[src/rtl/kmeans_pkg.sv]
// Shared parameters and types for the k-means centroid update stage.
package kmeans_pkg;

    localparam int unsigned COORD_W      = 32;
    localparam int unsigned NUM_CLUSTERS = 4;
    localparam int unsigned IDX_W        = $clog2(NUM_CLUSTERS);
    localparam int unsigned CNT_W        = 16;
    localparam int unsigned SUM_W        = COORD_W + CNT_W;

    localparam logic [CNT_W-1:0] CNT_MAX = '1;

    typedef enum logic [1:0] {
        StAccum,
        StDivide,
        StEmit,
        StClear
    } cu_state_t;

    // Min-finder may present an index beyond the configured cluster count.
    function automatic logic idx_in_range(input logic [IDX_W-1:0] idx);
        return 32'(idx) < NUM_CLUSTERS;
    endfunction

endpackage

[src/rtl/centroid_update_if.sv]
// Point input and centroid output bundle of the centroid update stage.
interface centroid_update_if;
    import kmeans_pkg::*;

    logic               pt_valid;
    logic               pt_ready;
    logic [COORD_W-1:0] pt_x;
    logic [COORD_W-1:0] pt_y;
    logic [IDX_W-1:0]   pt_idx;
    logic               epoch_end;
    logic               cen_valid;
    logic [IDX_W-1:0]   cen_idx;
    logic [COORD_W-1:0] cen_x;
    logic [COORD_W-1:0] cen_y;
    logic               cen_empty;
    logic               busy;
    logic               done;
    logic               cnt_ovf;

    // Upstream datapath / downstream centroid stores side.
    modport master (
        output pt_valid, pt_x, pt_y, pt_idx, epoch_end,
        input  pt_ready, cen_valid, cen_idx, cen_x, cen_y, cen_empty, busy, done, cnt_ovf
    );

    // Centroid update block side.
    modport slave (
        input  pt_valid, pt_x, pt_y, pt_idx, epoch_end,
        output pt_ready, cen_valid, cen_idx, cen_x, cen_y, cen_empty, busy, done, cnt_ovf
    );

endinterface

[src/rtl/centroid_update_seq_divider.sv]
// Unsigned restoring divider with a fixed SUM_W-cycle latency.
// The first iteration is folded into the start edge, so done rises
// SUM_W-1 edges after start and the quotient is usable on the SUM_W-th edge.
module seq_divider
    import kmeans_pkg::*;
(
    input  logic               clk,
    input  logic               reset,
    input  logic               start,
    input  logic [SUM_W-1:0]   dividend,
    input  logic [CNT_W-1:0]   divisor,
    output logic [COORD_W-1:0] quotient,
    output logic               done
);

    localparam int unsigned ITER_W = $clog2(SUM_W + 1);

    logic [SUM_W-1:0]  quo_q, quo_d, quo_src;
    logic [CNT_W-1:0]  rem_q, rem_d, rem_src;
    logic [CNT_W-1:0]  div_q, div_src;
    logic [CNT_W:0]    partial;
    logic [CNT_W-1:0]  diff;
    logic              ge;
    logic [ITER_W-1:0] iter_q, iter_d;

    assign done     = (iter_q == ITER_W'(SUM_W));
    // Quotient never exceeds the largest coordinate, so the low bits suffice.
    assign quotient = quo_q[COORD_W-1:0];

    // One shift-subtract step; operands come from the inputs on the start cycle.
    always_comb begin
        rem_src = start ? '0 : rem_q;
        quo_src = start ? dividend : quo_q;
        div_src = start ? divisor : div_q;
        partial = {rem_src, quo_src[SUM_W-1]};
        ge      = (partial >= {1'b0, div_src});
        // Only used when ge, where the true difference fits in CNT_W bits.
        diff    = partial[CNT_W-1:0] - div_src;
        rem_d   = rem_q;
        quo_d   = quo_q;
        iter_d  = iter_q;
        if (start || (iter_q != '0 && !done)) begin
            rem_d  = ge ? diff : partial[CNT_W-1:0];
            quo_d  = {quo_src[SUM_W-2:0], ge};
            iter_d = start ? ITER_W'(1) : iter_q + 1'b1;
        end
    end

    // Divider state registers.
    always_ff @(posedge clk or posedge reset) begin
        if (reset) begin
            quo_q  <= '0;
            rem_q  <= '0;
            div_q  <= '0;
            iter_q <= '0;
        end else begin
            quo_q  <= quo_d;
            rem_q  <= rem_d;
            div_q  <= div_src;
            iter_q <= iter_d;
        end
    end

endmodule

[src/rtl/centroid_update.sv]
// k-means centroid update: accumulates per-cluster sums/counts over an epoch,
// then divides and emits one centroid per cluster.
// Optional feature macro: CENTROID_ROUND_EN (round-half-up quotient).
module centroid_update
    import kmeans_pkg::*;
(
    input  logic             clk,
    input  logic             reset,
    centroid_update_if.slave bus
);

    cu_state_t state_q, state_d;
    logic [IDX_W-1:0] k_q, k_d;

    logic [SUM_W-1:0] sum_x_q [NUM_CLUSTERS];
    logic [SUM_W-1:0] sum_y_q [NUM_CLUSTERS];
    logic [CNT_W-1:0] cnt_q   [NUM_CLUSTERS];
    logic [SUM_W-1:0] sum_x_d [NUM_CLUSTERS];
    logic [SUM_W-1:0] sum_y_d [NUM_CLUSTERS];
    logic [CNT_W-1:0] cnt_d   [NUM_CLUSTERS];
    logic             ovf_q, ovf_d;

    logic               decide;
    logic               div_start;
    logic               emit_load;
    logic               emit_empty;
    logic [SUM_W-1:0]   dividend_x, dividend_y;
    logic [CNT_W-1:0]   divisor;
    logic [COORD_W-1:0] quo_x, quo_y;
    logic               done_x, done_y;

    logic [IDX_W-1:0]   cen_idx_q;
    logic [COORD_W-1:0] cen_x_q, cen_y_q;
    logic               cen_empty_q;

    // Accumulate accepted points; a saturated counter drops the point and flags overflow.
    always_comb begin
        for (int i = 0; i < int'(NUM_CLUSTERS); i++) begin
            sum_x_d[i] = sum_x_q[i];
            sum_y_d[i] = sum_y_q[i];
            cnt_d[i]   = cnt_q[i];
        end
        ovf_d = ovf_q;
        if (state_q == StAccum && bus.pt_valid && idx_in_range(bus.pt_idx)) begin
            if (cnt_q[bus.pt_idx] == CNT_MAX) begin
                ovf_d = 1'b1;
            end else begin
                sum_x_d[bus.pt_idx] = sum_x_q[bus.pt_idx] + SUM_W'(bus.pt_x);
                sum_y_d[bus.pt_idx] = sum_y_q[bus.pt_idx] + SUM_W'(bus.pt_y);
                cnt_d[bus.pt_idx]   = cnt_q[bus.pt_idx] + 1'b1;
            end
        end
        if (state_q == StClear) begin
            for (int i = 0; i < int'(NUM_CLUSTERS); i++) begin
                sum_x_d[i] = '0;
                sum_y_d[i] = '0;
                cnt_d[i]   = '0;
            end
            ovf_d = 1'b0;
        end
    end

    // Epoch sequencing; 'decide' picks divide or direct empty emit for cluster k_d.
    always_comb begin
        state_d    = state_q;
        k_d        = k_q;
        decide     = 1'b0;
        div_start  = 1'b0;
        emit_load  = 1'b0;
        emit_empty = 1'b0;
        unique case (state_q)
            StAccum: begin
                if (bus.epoch_end) begin
                    k_d    = '0;
                    decide = 1'b1;
                end
            end
            StDivide: begin
                if (done_x && done_y) begin
                    state_d   = StEmit;
                    emit_load = 1'b1;
                end
            end
            StEmit: begin
                if (k_q == IDX_W'(NUM_CLUSTERS - 1)) begin
                    state_d = StClear;
                end else begin
                    k_d    = k_q + 1'b1;
                    decide = 1'b1;
                end
            end
            StClear: begin
                state_d = StAccum;
            end
        endcase
        if (decide) begin
            if (cnt_d[k_d] == '0) begin
                state_d    = StEmit;
                emit_load  = 1'b1;
                emit_empty = 1'b1;
            end else begin
                state_d   = StDivide;
                div_start = 1'b1;
            end
        end
    end

    // Divider operands; the *_d view includes a point accepted alongside epoch_end.
`ifdef CENTROID_ROUND_EN
    logic [SUM_W-1:0] bias;
    always_comb begin
        bias       = SUM_W'(cnt_d[k_d] >> 1);
        dividend_x = sum_x_d[k_d] + bias;
        dividend_y = sum_y_d[k_d] + bias;
        divisor    = cnt_d[k_d];
    end
`else
    always_comb begin
        dividend_x = sum_x_d[k_d];
        dividend_y = sum_y_d[k_d];
        divisor    = cnt_d[k_d];
    end
`endif

    seq_divider u_div_x (
        .clk      (clk),
        .reset    (reset),
        .start    (div_start),
        .dividend (dividend_x),
        .divisor  (divisor),
        .quotient (quo_x),
        .done     (done_x)
    );

    seq_divider u_div_y (
        .clk      (clk),
        .reset    (reset),
        .start    (div_start),
        .dividend (dividend_y),
        .divisor  (divisor),
        .quotient (quo_y),
        .done     (done_y)
    );

    // State, accumulators and registered centroid outputs.
    always_ff @(posedge clk or posedge reset) begin
        if (reset) begin
            state_q     <= StAccum;
            k_q         <= '0;
            ovf_q       <= 1'b0;
            cen_idx_q   <= '0;
            cen_x_q     <= '0;
            cen_y_q     <= '0;
            cen_empty_q <= 1'b0;
            for (int i = 0; i < int'(NUM_CLUSTERS); i++) begin
                sum_x_q[i] <= '0;
                sum_y_q[i] <= '0;
                cnt_q[i]   <= '0;
            end
        end else begin
            state_q <= state_d;
            k_q     <= k_d;
            ovf_q   <= ovf_d;
            for (int i = 0; i < int'(NUM_CLUSTERS); i++) begin
                sum_x_q[i] <= sum_x_d[i];
                sum_y_q[i] <= sum_y_d[i];
                cnt_q[i]   <= cnt_d[i];
            end
            if (emit_load) begin
                cen_idx_q   <= k_d;
                cen_x_q     <= emit_empty ? '0 : quo_x;
                cen_y_q     <= emit_empty ? '0 : quo_y;
                cen_empty_q <= emit_empty;
            end
        end
    end

    assign bus.pt_ready  = (state_q == StAccum);
    assign bus.busy      = (state_q != StAccum);
    assign bus.cen_valid = (state_q == StEmit);
    assign bus.done      = (state_q == StClear);
    assign bus.cen_idx   = cen_idx_q;
    assign bus.cen_x     = cen_x_q;
    assign bus.cen_y     = cen_y_q;
    assign bus.cen_empty = cen_empty_q;
    assign bus.cnt_ovf   = ovf_q;

endmodule

[src/flat_wrapper.sv]
// flat-port wrapper written by rule: the top's interface ports become plain ports
module centroid_update_flat import kmeans_pkg::*;
  (clk, reset, bus_pt_valid, bus_pt_x, bus_pt_y, bus_pt_idx, bus_epoch_end, bus_pt_ready, bus_cen_valid, bus_cen_idx, bus_cen_x, bus_cen_y, bus_cen_empty, bus_busy, bus_done, bus_cnt_ovf);
  centroid_update_if bus_i ();
  input  logic clk;
  input  logic reset;
  input wire logic [$bits(bus_i.pt_valid)-1:0] bus_pt_valid;
  input wire logic [$bits(bus_i.pt_x)-1:0] bus_pt_x;
  input wire logic [$bits(bus_i.pt_y)-1:0] bus_pt_y;
  input wire logic [$bits(bus_i.pt_idx)-1:0] bus_pt_idx;
  input wire logic [$bits(bus_i.epoch_end)-1:0] bus_epoch_end;
  output wire logic [$bits(bus_i.pt_ready)-1:0] bus_pt_ready;
  output wire logic [$bits(bus_i.cen_valid)-1:0] bus_cen_valid;
  output wire logic [$bits(bus_i.cen_idx)-1:0] bus_cen_idx;
  output wire logic [$bits(bus_i.cen_x)-1:0] bus_cen_x;
  output wire logic [$bits(bus_i.cen_y)-1:0] bus_cen_y;
  output wire logic [$bits(bus_i.cen_empty)-1:0] bus_cen_empty;
  output wire logic [$bits(bus_i.busy)-1:0] bus_busy;
  output wire logic [$bits(bus_i.done)-1:0] bus_done;
  output wire logic [$bits(bus_i.cnt_ovf)-1:0] bus_cnt_ovf;
  assign bus_i.pt_valid = bus_pt_valid;
  assign bus_i.pt_x = bus_pt_x;
  assign bus_i.pt_y = bus_pt_y;
  assign bus_i.pt_idx = bus_pt_idx;
  assign bus_i.epoch_end = bus_epoch_end;
  assign bus_pt_ready = bus_i.pt_ready;
  assign bus_cen_valid = bus_i.cen_valid;
  assign bus_cen_idx = bus_i.cen_idx;
  assign bus_cen_x = bus_i.cen_x;
  assign bus_cen_y = bus_i.cen_y;
  assign bus_cen_empty = bus_i.cen_empty;
  assign bus_busy = bus_i.busy;
  assign bus_done = bus_i.done;
  assign bus_cnt_ovf = bus_i.cnt_ovf;
  centroid_update u_core (.clk(clk), .reset(reset), .bus(bus_i));
endmodule
[config.mk]
export PLATFORM = ihp-sg13g2
export DESIGN_NAME = centroid_update_flat
export DESIGN_NICKNAME = d
export VERILOG_FILES = /design/src/rtl/kmeans_pkg.sv /design/src/rtl/centroid_update_if.sv /design/src/rtl/centroid_update_seq_divider.sv /design/src/rtl/centroid_update.sv /design/src/flat_wrapper.sv
export SDC_FILE = /design/constraint.sdc
export NUM_CORES = 2
export LEC_CHECK = 0
export ABC_AREA = 0
export ABC_CLOCK_PERIOD_IN_PS = 14300
export BUFFER_PORTS_ARGS = -buffer_cell sg13g2_buf_2
export CAP_MARGIN = 20
export CORE_MARGIN = 22
export CORE_UTILIZATION = 57
export DETAILED_ROUTE_END_ITERATION = 7
export PLACE_DENSITY_LB_ADDON = 0.3
export SLEW_MARGIN = 20
export SYNTH_ARGS = -nofsm -noshare
export SYNTH_HDL_FRONTEND = slang
export SYNTH_SLANG_ARGS = --single-unit
[constraint.sdc]
create_clock -name clk -period 14.3 [get_ports clk]
set_input_delay 2.86 -clock clk [delete_from_list [all_inputs] [get_ports clk]]
set_output_delay 2.86 -clock clk [all_outputs]
set_load 0.02 [all_outputs]
**Yosys cells after proc, flatten, opt, wreduce, memory -nomap -nowiden**

Index checks and enable logic that the tools add are counted.

- $add $sub $neg: 8
- Magnitude comparators: 5
- Equal/unequal tests: 9
- Muxes and demuxes: 68
- Bitwise gates (word level): 2
- Reductions and logical operators: 19

Operators by type and width:

| kind | number |
|---|---|
| $mux W192 | 6 |
| $mux W48 | 11 |
| $bmux W48 S2 | 4 |
| $bwmux W192 | 2 |
| $mux W64 | 3 |
| $mux W16 | 11 |
| $add A48 B32 Y48 | 2 |
| $demux W48 S2 | 1 |
| $bmux W16 S2 | 2 |
| $bwmux W64 | 1 |
| $mux W32 | 2 |
| $ge A17 B16 Y1 | 2 |
| $demux W16 S2 | 1 |
| $sub A16 B16 Y16 | 2 |
| $add A16 B1 Y16 const B | 1 |
| $eq A16 B16 Y1 const B | 1 |
| $logic_not A16 Y1 | 1 |
| $mux W1 | 13 |
| $add A6 B1 Y6 const B | 2 |
| $eq A6 B6 Y1 const B | 2 |
| $mux W2 | 6 |
| $mux W6 | 2 |
| $reduce_bool A6 Y1 | 2 |
| $eq A2 B2 Y1 const B | 3 |
| other kinds (17) | 28 |

- Bits in registers: 692
- Input port bits: 70
- Output and inout port bits: 72

**Longest topological paths before layout**

- Depth in word-level cells: 18
- Depth in mapped cells: 32
- Depth with buffers taken out: 18

**By module**

Synthesis repeated with hierarchy kept, for this count alone.

- Cells, all modules: 4,917
- Area total of the unflattened synthesis: 78,714.1 um2

Modules (own cells, without submodules):

| module | times used | cells an instance | area each (um2) |
|---|---|---|---|
| centroid_update | 1 | 3,589 | 59,101.4 |
| seq_divider | 2 | 664 | 9,806.3 |

**Worst setup path after synthesis**

OpenSTA, ideal clock, no wires.

- Path kind: input to register
- From: input port bus_pt_idx[1]
- To: register u_core.u_div_y.rem_q[14]
- Setup time: 0.138 ns
- Arrival: 5.895 ns
- Setup slack: 8.267 ns
- Stages: 27
- Cells stage by stage: buf_16 -> buf_16 -> mux4_1 -> nand3_1 -> buf_4 -> nor4_2 -> buf_8 -> a21oi_1 -> buf_4 -> mux2_1 -> mux2_1 -> a221oi_1 -> buf_1 -> nor4_2 -> nand3_1 -> buf_4 -> and3_2 -> buf_4 -> a21oi_2 -> buf_4 -> nand3_1 -> buf_2 -> a221oi_1 -> mux2_1 -> nor2_1 -> a21oi_2 -> a221oi_1

- Cells in the longest elaborated chain, start to end: 18
- Elaborated cells between the ends (all ways): 41
- Those cells by class: 3 x add/sub; 3 x order compare; 1 x eq/ne; 30 x mux; 1 x bitwise; 3 x reduce/logical

Ends and longest elaborated chain:

| element | RTL line | RTL |
|---|---|---|
| start, declared | flat_wrapper.sv:10 | `input wire logic [$bits(bus_i.pt_idx)-1:0] bus_pt_idx;` |
| $not A2 Y3 (implied by the code) (*) | centroid_update.sv:45, centroid_update.sv:49, centroid_update.sv:50 |  |
| $bmux W16 S2, or another cell as far along | centroid_update.sv:45, centroid_update.sv:50 |  |
| $mux W16 (implied by the code) / $logic_and A1 B1 Y1 (equally long branches) | centroid_update.sv:45, centroid_update.sv:50, centroid_update.sv:49 |  |
| $mux W16 (on tied branches) | centroid_update.sv:45, centroid_update.sv:50 |  |
| $add A16 B1 Y16 / $demux W16 S2 (equally long branches) | centroid_update.sv:50 | `cnt_d[bus.pt_idx] = cnt_q[bus.pt_idx] + 1'b1;` |
| $bwmux W64 | centroid_update.sv:50 |  |
| $mux W64 | centroid_update.sv:45 | `if (cnt_q[bus.pt_idx] == CNT_MAX) begin` |
| $mux W64 | centroid_update.sv:44 | `if (state_q == StAccum && bus.pt_valid && idx_in_range(bus.pt_idx)) begin` |
| $mux W64 | centroid_update.sv:53 | `if (state_q == StClear) begin` |
| $bmux W16 S2 | centroid_update.sv:97, centroid_update.sv:121 |  |
| $mux W16 (implied by the code) (2 in a row) | centroid_update.sv:97, centroid_update.sv:121 |  |
| $logic_not A16 Y1 | centroid_update.sv:97 | `if (cnt_d[k_d] == '0) begin` |
| $mux W1 | centroid_update.sv:97 |  |
| $mux W1 | centroid_update.sv:96 | `if (decide) begin` |
| $mux W48, or another cell as far along | centroid_update_seq_divider.sv:33 | `quo_src = start ? dividend : quo_q;` |
| $sub A16 B16 Y16 / $ge A17 B16 Y1 (equally long branches) | centroid_update_seq_divider.sv:38, centroid_update_seq_divider.sv:36 |  |
| $mux W16 | centroid_update_seq_divider.sv:43 | `rem_d = ge ? diff : partial[CNT_W-1:0];` |
| end signal, assigned | centroid_update_seq_divider.sv:58 | `rem_q <= rem_d;` |
| end, declared | centroid_update_seq_divider.sv:19 | `logic [CNT_W-1:0] rem_q, rem_d, rem_src;` |

Mark *: on every way between the ends. The rest lies on a longest branch, timed or not. The select of a mux whose other input is x is not followed.
A chain may end at the register's enable or synchronous reset.

**Worst setup path after layout**

- From: input port bus_pt_idx[1]
- To: register u_core.u_div_x.rem_q[1]

- Cells in the longest elaborated chain, start to end: 18
- Elaborated cells between the ends (all ways): 41
- Those cells by class: 3 x add/sub; 3 x order compare; 1 x eq/ne; 30 x mux; 1 x bitwise; 3 x reduce/logical

Ends and longest elaborated chain:

| element | RTL line |
|---|---|
| $not A2 Y3 (implied by the code) (*) | centroid_update.sv:45, centroid_update.sv:48, centroid_update.sv:50 |
| $bmux W16 S2, or another cell as far along | centroid_update.sv:45, centroid_update.sv:50 |
| $mux W16 (implied by the code) / $logic_and A1 B1 Y1 (equally long branches) | centroid_update.sv:45, centroid_update.sv:50, centroid_update.sv:48 |
| $mux W16 (on tied branches) | centroid_update.sv:45, centroid_update.sv:50 |
| $add A16 B1 Y16 / $demux W16 S2 (equally long branches) | centroid_update.sv:50 |
| $bwmux W64 | centroid_update.sv:50 |
| $mux W64 | centroid_update.sv:45 |
| $mux W64 | centroid_update.sv:44 |
| $mux W64 | centroid_update.sv:53 |
| $bmux W16 S2 | centroid_update.sv:97, centroid_update.sv:121 |
| $mux W16 (implied by the code) (2 in a row) | centroid_update.sv:97, centroid_update.sv:121 |
| $logic_not A16 Y1 | centroid_update.sv:97 |
| $mux W1 | centroid_update.sv:97 |
| $mux W1 | centroid_update.sv:96 |
| $mux W48, or another cell as far along | centroid_update_seq_divider.sv:33 |
| $sub A16 B16 Y16 / $ge A17 B16 Y1 (equally long branches) | centroid_update_seq_divider.sv:38, centroid_update_seq_divider.sv:36 |
| $mux W16 | centroid_update_seq_divider.sv:43 |
| end signal, assigned | centroid_update_seq_divider.sv:58 |
| end, declared | centroid_update_seq_divider.sv:19 |

Marks and branches as above.

==> impl_metrics.py <==
metrics = {
    "clocking": {
        "cts.reportedPaths.clkPinSlew_ns": 0.02,
        "cts_hold_buffers": 0,
        "cts_setup_buffers": 0,
        "clock_latency_ns": 0.38,
        "clock-root-buffer": "buf_16",
        "ctsResizeCount": 0,
        "cts_num_sinks": 692,
        "cts_made_buffers": 104,
        "clk_path_buf_depth": 3,
        "h-tree-depth": 4,
        "cts_tree": "done",
    },
    "timing": {
        "fin_worst_skew_ns": 0.0530,
        "worstMarginPinSlew_ns": 1.10,
        "timing.final.crit_share_pct": 58.9,
        "max_freq_mhz": 119,
        "drv_fanout": 1,
        "tns_ns": 0,
        "drv_slew": 0,
        "fin_crit_ns": 8.42,
        "finalSetupViolCount": 0,
        "rsz0062_at_grt": "false",
        "maxSlewHeadroom_pct": 56.2,
        "hold_viol": 0,
    },
    "synthesis": {
        "yosys.area.top_type": "dfrbpq_1",
        "syn_area_per_cell_sq_um": 16.3,
        "yosys_warnings": 1,
        "synth_commonest_cells": "dfrbpq_1, nand2_1, nor2_1",
        "syn-num-nets": 4881,
        "synth_cell_types": 39,
        "ys_ff_latch": 692,
        "yosys.area.top_type_share_pct": 43.1,
        "syn_area_sq_um": 78700,
        "synth.most_common_cell": "dfrbpq_1",
        "yosysSeqAreaShare_pct": 43.1,
        "synth.area.top_cells": "dfrbpq_1, mux4_1, a221oi_1, nand2_1, a21oi_1",
        "ys.flop_type": "dfrbpq_1",
        "syn_inst": 4811,
    },
    "power_and_ir_drop": {
        "leakage_nw": 3840,
        "power_mw": 9.76,
        "peakVddDrop_mv": 3.30,
        "power_density_nw_per_um2": 116,
    },
    "detailed_routing": {
        "first_pass_iters": 5,
        "drc": 0,
        "wl_per_cell_um": 36.4,
        "drt_iter0_drc": 2742,
        "wl_mm": 184,
        "via_count": 38098,
        "ant_nets": 0,
        "vias_per_cell": 7.53,
    },
    "floorplanning": {
        "fp.dieW_um": 415,
        "row_count": 98,
        "core_area_sq_um": 137000,
        "tapCellCount": 0,
        "die_h_um": 415,
        "die-area_sq_um": 173000,
        "ioPinCount": 142,
        "start_util_pct": 57.2,
    },
    "critical_path": {
        "path_cells": "buf_2, buf_1, buf_1, buf_1, buf_1, buf_1, mux4_1, xnor2_1, nor4_1, nand2_1, o21ai_1, nand3_1, a221oi_1, or3_1, nand4_1, a22oi_1, nand3_1, nand4_1, nand2_2, a22oi_1, buf_1, and2_1, a22oi_1, o21ai_1",
        "cp_slowest_stage_delay_ns": 0.45,
        "end_kind": "register",
        "crit_top_cell": "buf_1",
        "start_kind": "input port",
        "path_class": "input port to register",
        "cp_slowest_cell": "buf_1",
        "critical-path-top-delay-family": "buffers and inverters",
        "path_max_fanout": 8,
        "crit_required_ns": 14.50,
        "path_buf_inv": 7,
        "critPathArrivalTime_ns": 8.62,
    },
    "finish": {
        "syn_to_final_growth_pct": 7.03,
        "seq_area_sq_um": 33900,
        "final_nets": 5123,
        "multi_input_area_sq_um": 38900,
        "fillers": 6882,
        "drive_above_1_share_pct": 5.51,
    },
    "job": {
        "maxCapViolCount": 0,
    },
    "place": {
        "hpwl_mm": 144,
        "place_congestion": 0.531,
        "io_buffer_count": 141,
    },
    "outcome": {
        "failed_checks": "fanout limit",
        "status": "finished, violations left",
    },
    "global_route": {
        "grt_max_degree": 17,
        "grt_pass1_wl_mm": 275,
        "overflow": 0,
        "antenna_found_initial": 0,
        "grt_usage_pct": 13.5,
        "first_global_vias": 37404,
    },
    "hold_path": {
        "hold_path_class": "register to register",
    },
}
[layout by cell type (no fill, tap or decap), types with 4 or more instances in the layout]
master,count
a21o_1,55
a21oi_1,451
a221oi_1,298
a22oi_1,74
and2_1,200
and3_1,24
and3_2,4
and4_1,6
buf_1,588
buf_16,113
buf_2,141
dfrbpq_1,692
inv_1,123
mux2_1,68
mux4_1,195
nand2_1,565
nand2b_1,47
nand3_1,100
nand3b_1,10
nand4_1,45
nor2_1,532
nor2b_1,24
nor3_1,51
nor4_1,31
nor4_2,7
o21ai_1,308
or2_1,37
or3_1,16
or4_1,8
xnor2_1,163
xor2_1,71
[per-layer routing]
metal / global-route usage, % / wire length, um / vias to the layer above
Metal1: - / - / 18227
Metal2: 30.7 / 83900 / 18168
Metal5: 0.110 / 628 / -
Metal4: 0.543 / 10800 / 41
Metal3: 23.5 / 88700 / 1662
[cell type report]
class	instances	share of cell area [%]
inverters	127	0.843
clock buffers	113	6.09
repair buffers	729	6.59
diodes	1	0.00647
flip-flops and latches	692	40.3
multi-input cells	3399	46.2
clock inverters	1	0.0129
[cells by family after synthesis]
logic type,Yosys count,share of synthesized area [%]
and+or+nand+nor,1713,17.9
buffers and inverters,720,7.46
muxes,263,11.0
DFF,692,43.1
AOI/OAI and AO/OA,1189,16.2
xor gates and xnor gates,234,4.32
[worst reg2reg max path: cells and delay by family (launching register included)]
kind,cells,stage delay [ns]
buf+inv,4,0.90
flops,1,0.25
compound gates,6,1.26
simple gates,10,2.87
[state kept, by name, indices dropped and copies added (netlist names), 32 cells and up]
name                  cells
u_core.bus.cen_x         32
u_core.bus.cen_y         32
u_core.cnt_q             64
u_core.sum_x_q          192
u_core.sum_y_q          192
u_core.u_div_x.quo_q     48
u_core.u_div_y.quo_q     48
[final timing paths]
check                                               from                       to  slack, ns  cells after the start
worst min-delay path            u_core.u_div_x.quo_q[10]     u_core.bus.cen_x[10]       0.27                      2
worst min register to register  u_core.u_div_x.quo_q[10]     u_core.bus.cen_x[10]       0.27                      2
worst max-delay path                       bus_pt_idx[1]  u_core.u_div_x.rem_q[1]       5.88                     24
worst max register to register         u_core.state_q[1]  u_core.u_div_x.rem_q[1]       8.88                     20
min in group asynchronous                          reset      u_core.sum_x_q[178]       2.84                      2
max in group asynchronous                          reset     u_core.bus.cen_y[21]       9.33                     11
[per-stage QoR]
stage               hold WS (ns)  worst slack, ns  utilization, %  area, sq um  std cells
finish                     0.270             5.88            61.2        84200       5062
global route               0.147             5.65            61.2        84200       5061
CTS                        0.284             6.06            61.2        84200       5061
detailed placement         0.287             5.63            57.5        79000       4947
global placement           0.282             5.81            57.5        79000       4947
floorplan                  0.271             5.41               -        78700       4811
[where the power goes]
part	total [mW]	switching [mW]	internal, mW
Sequential	4.17	0.352	3.82
Clock	1.75	0.601	1.15
Combinational	3.84	2.31	1.53
Total	9.76	3.26	6.49
Note: power is estimated with default switching activity, not from simulation.
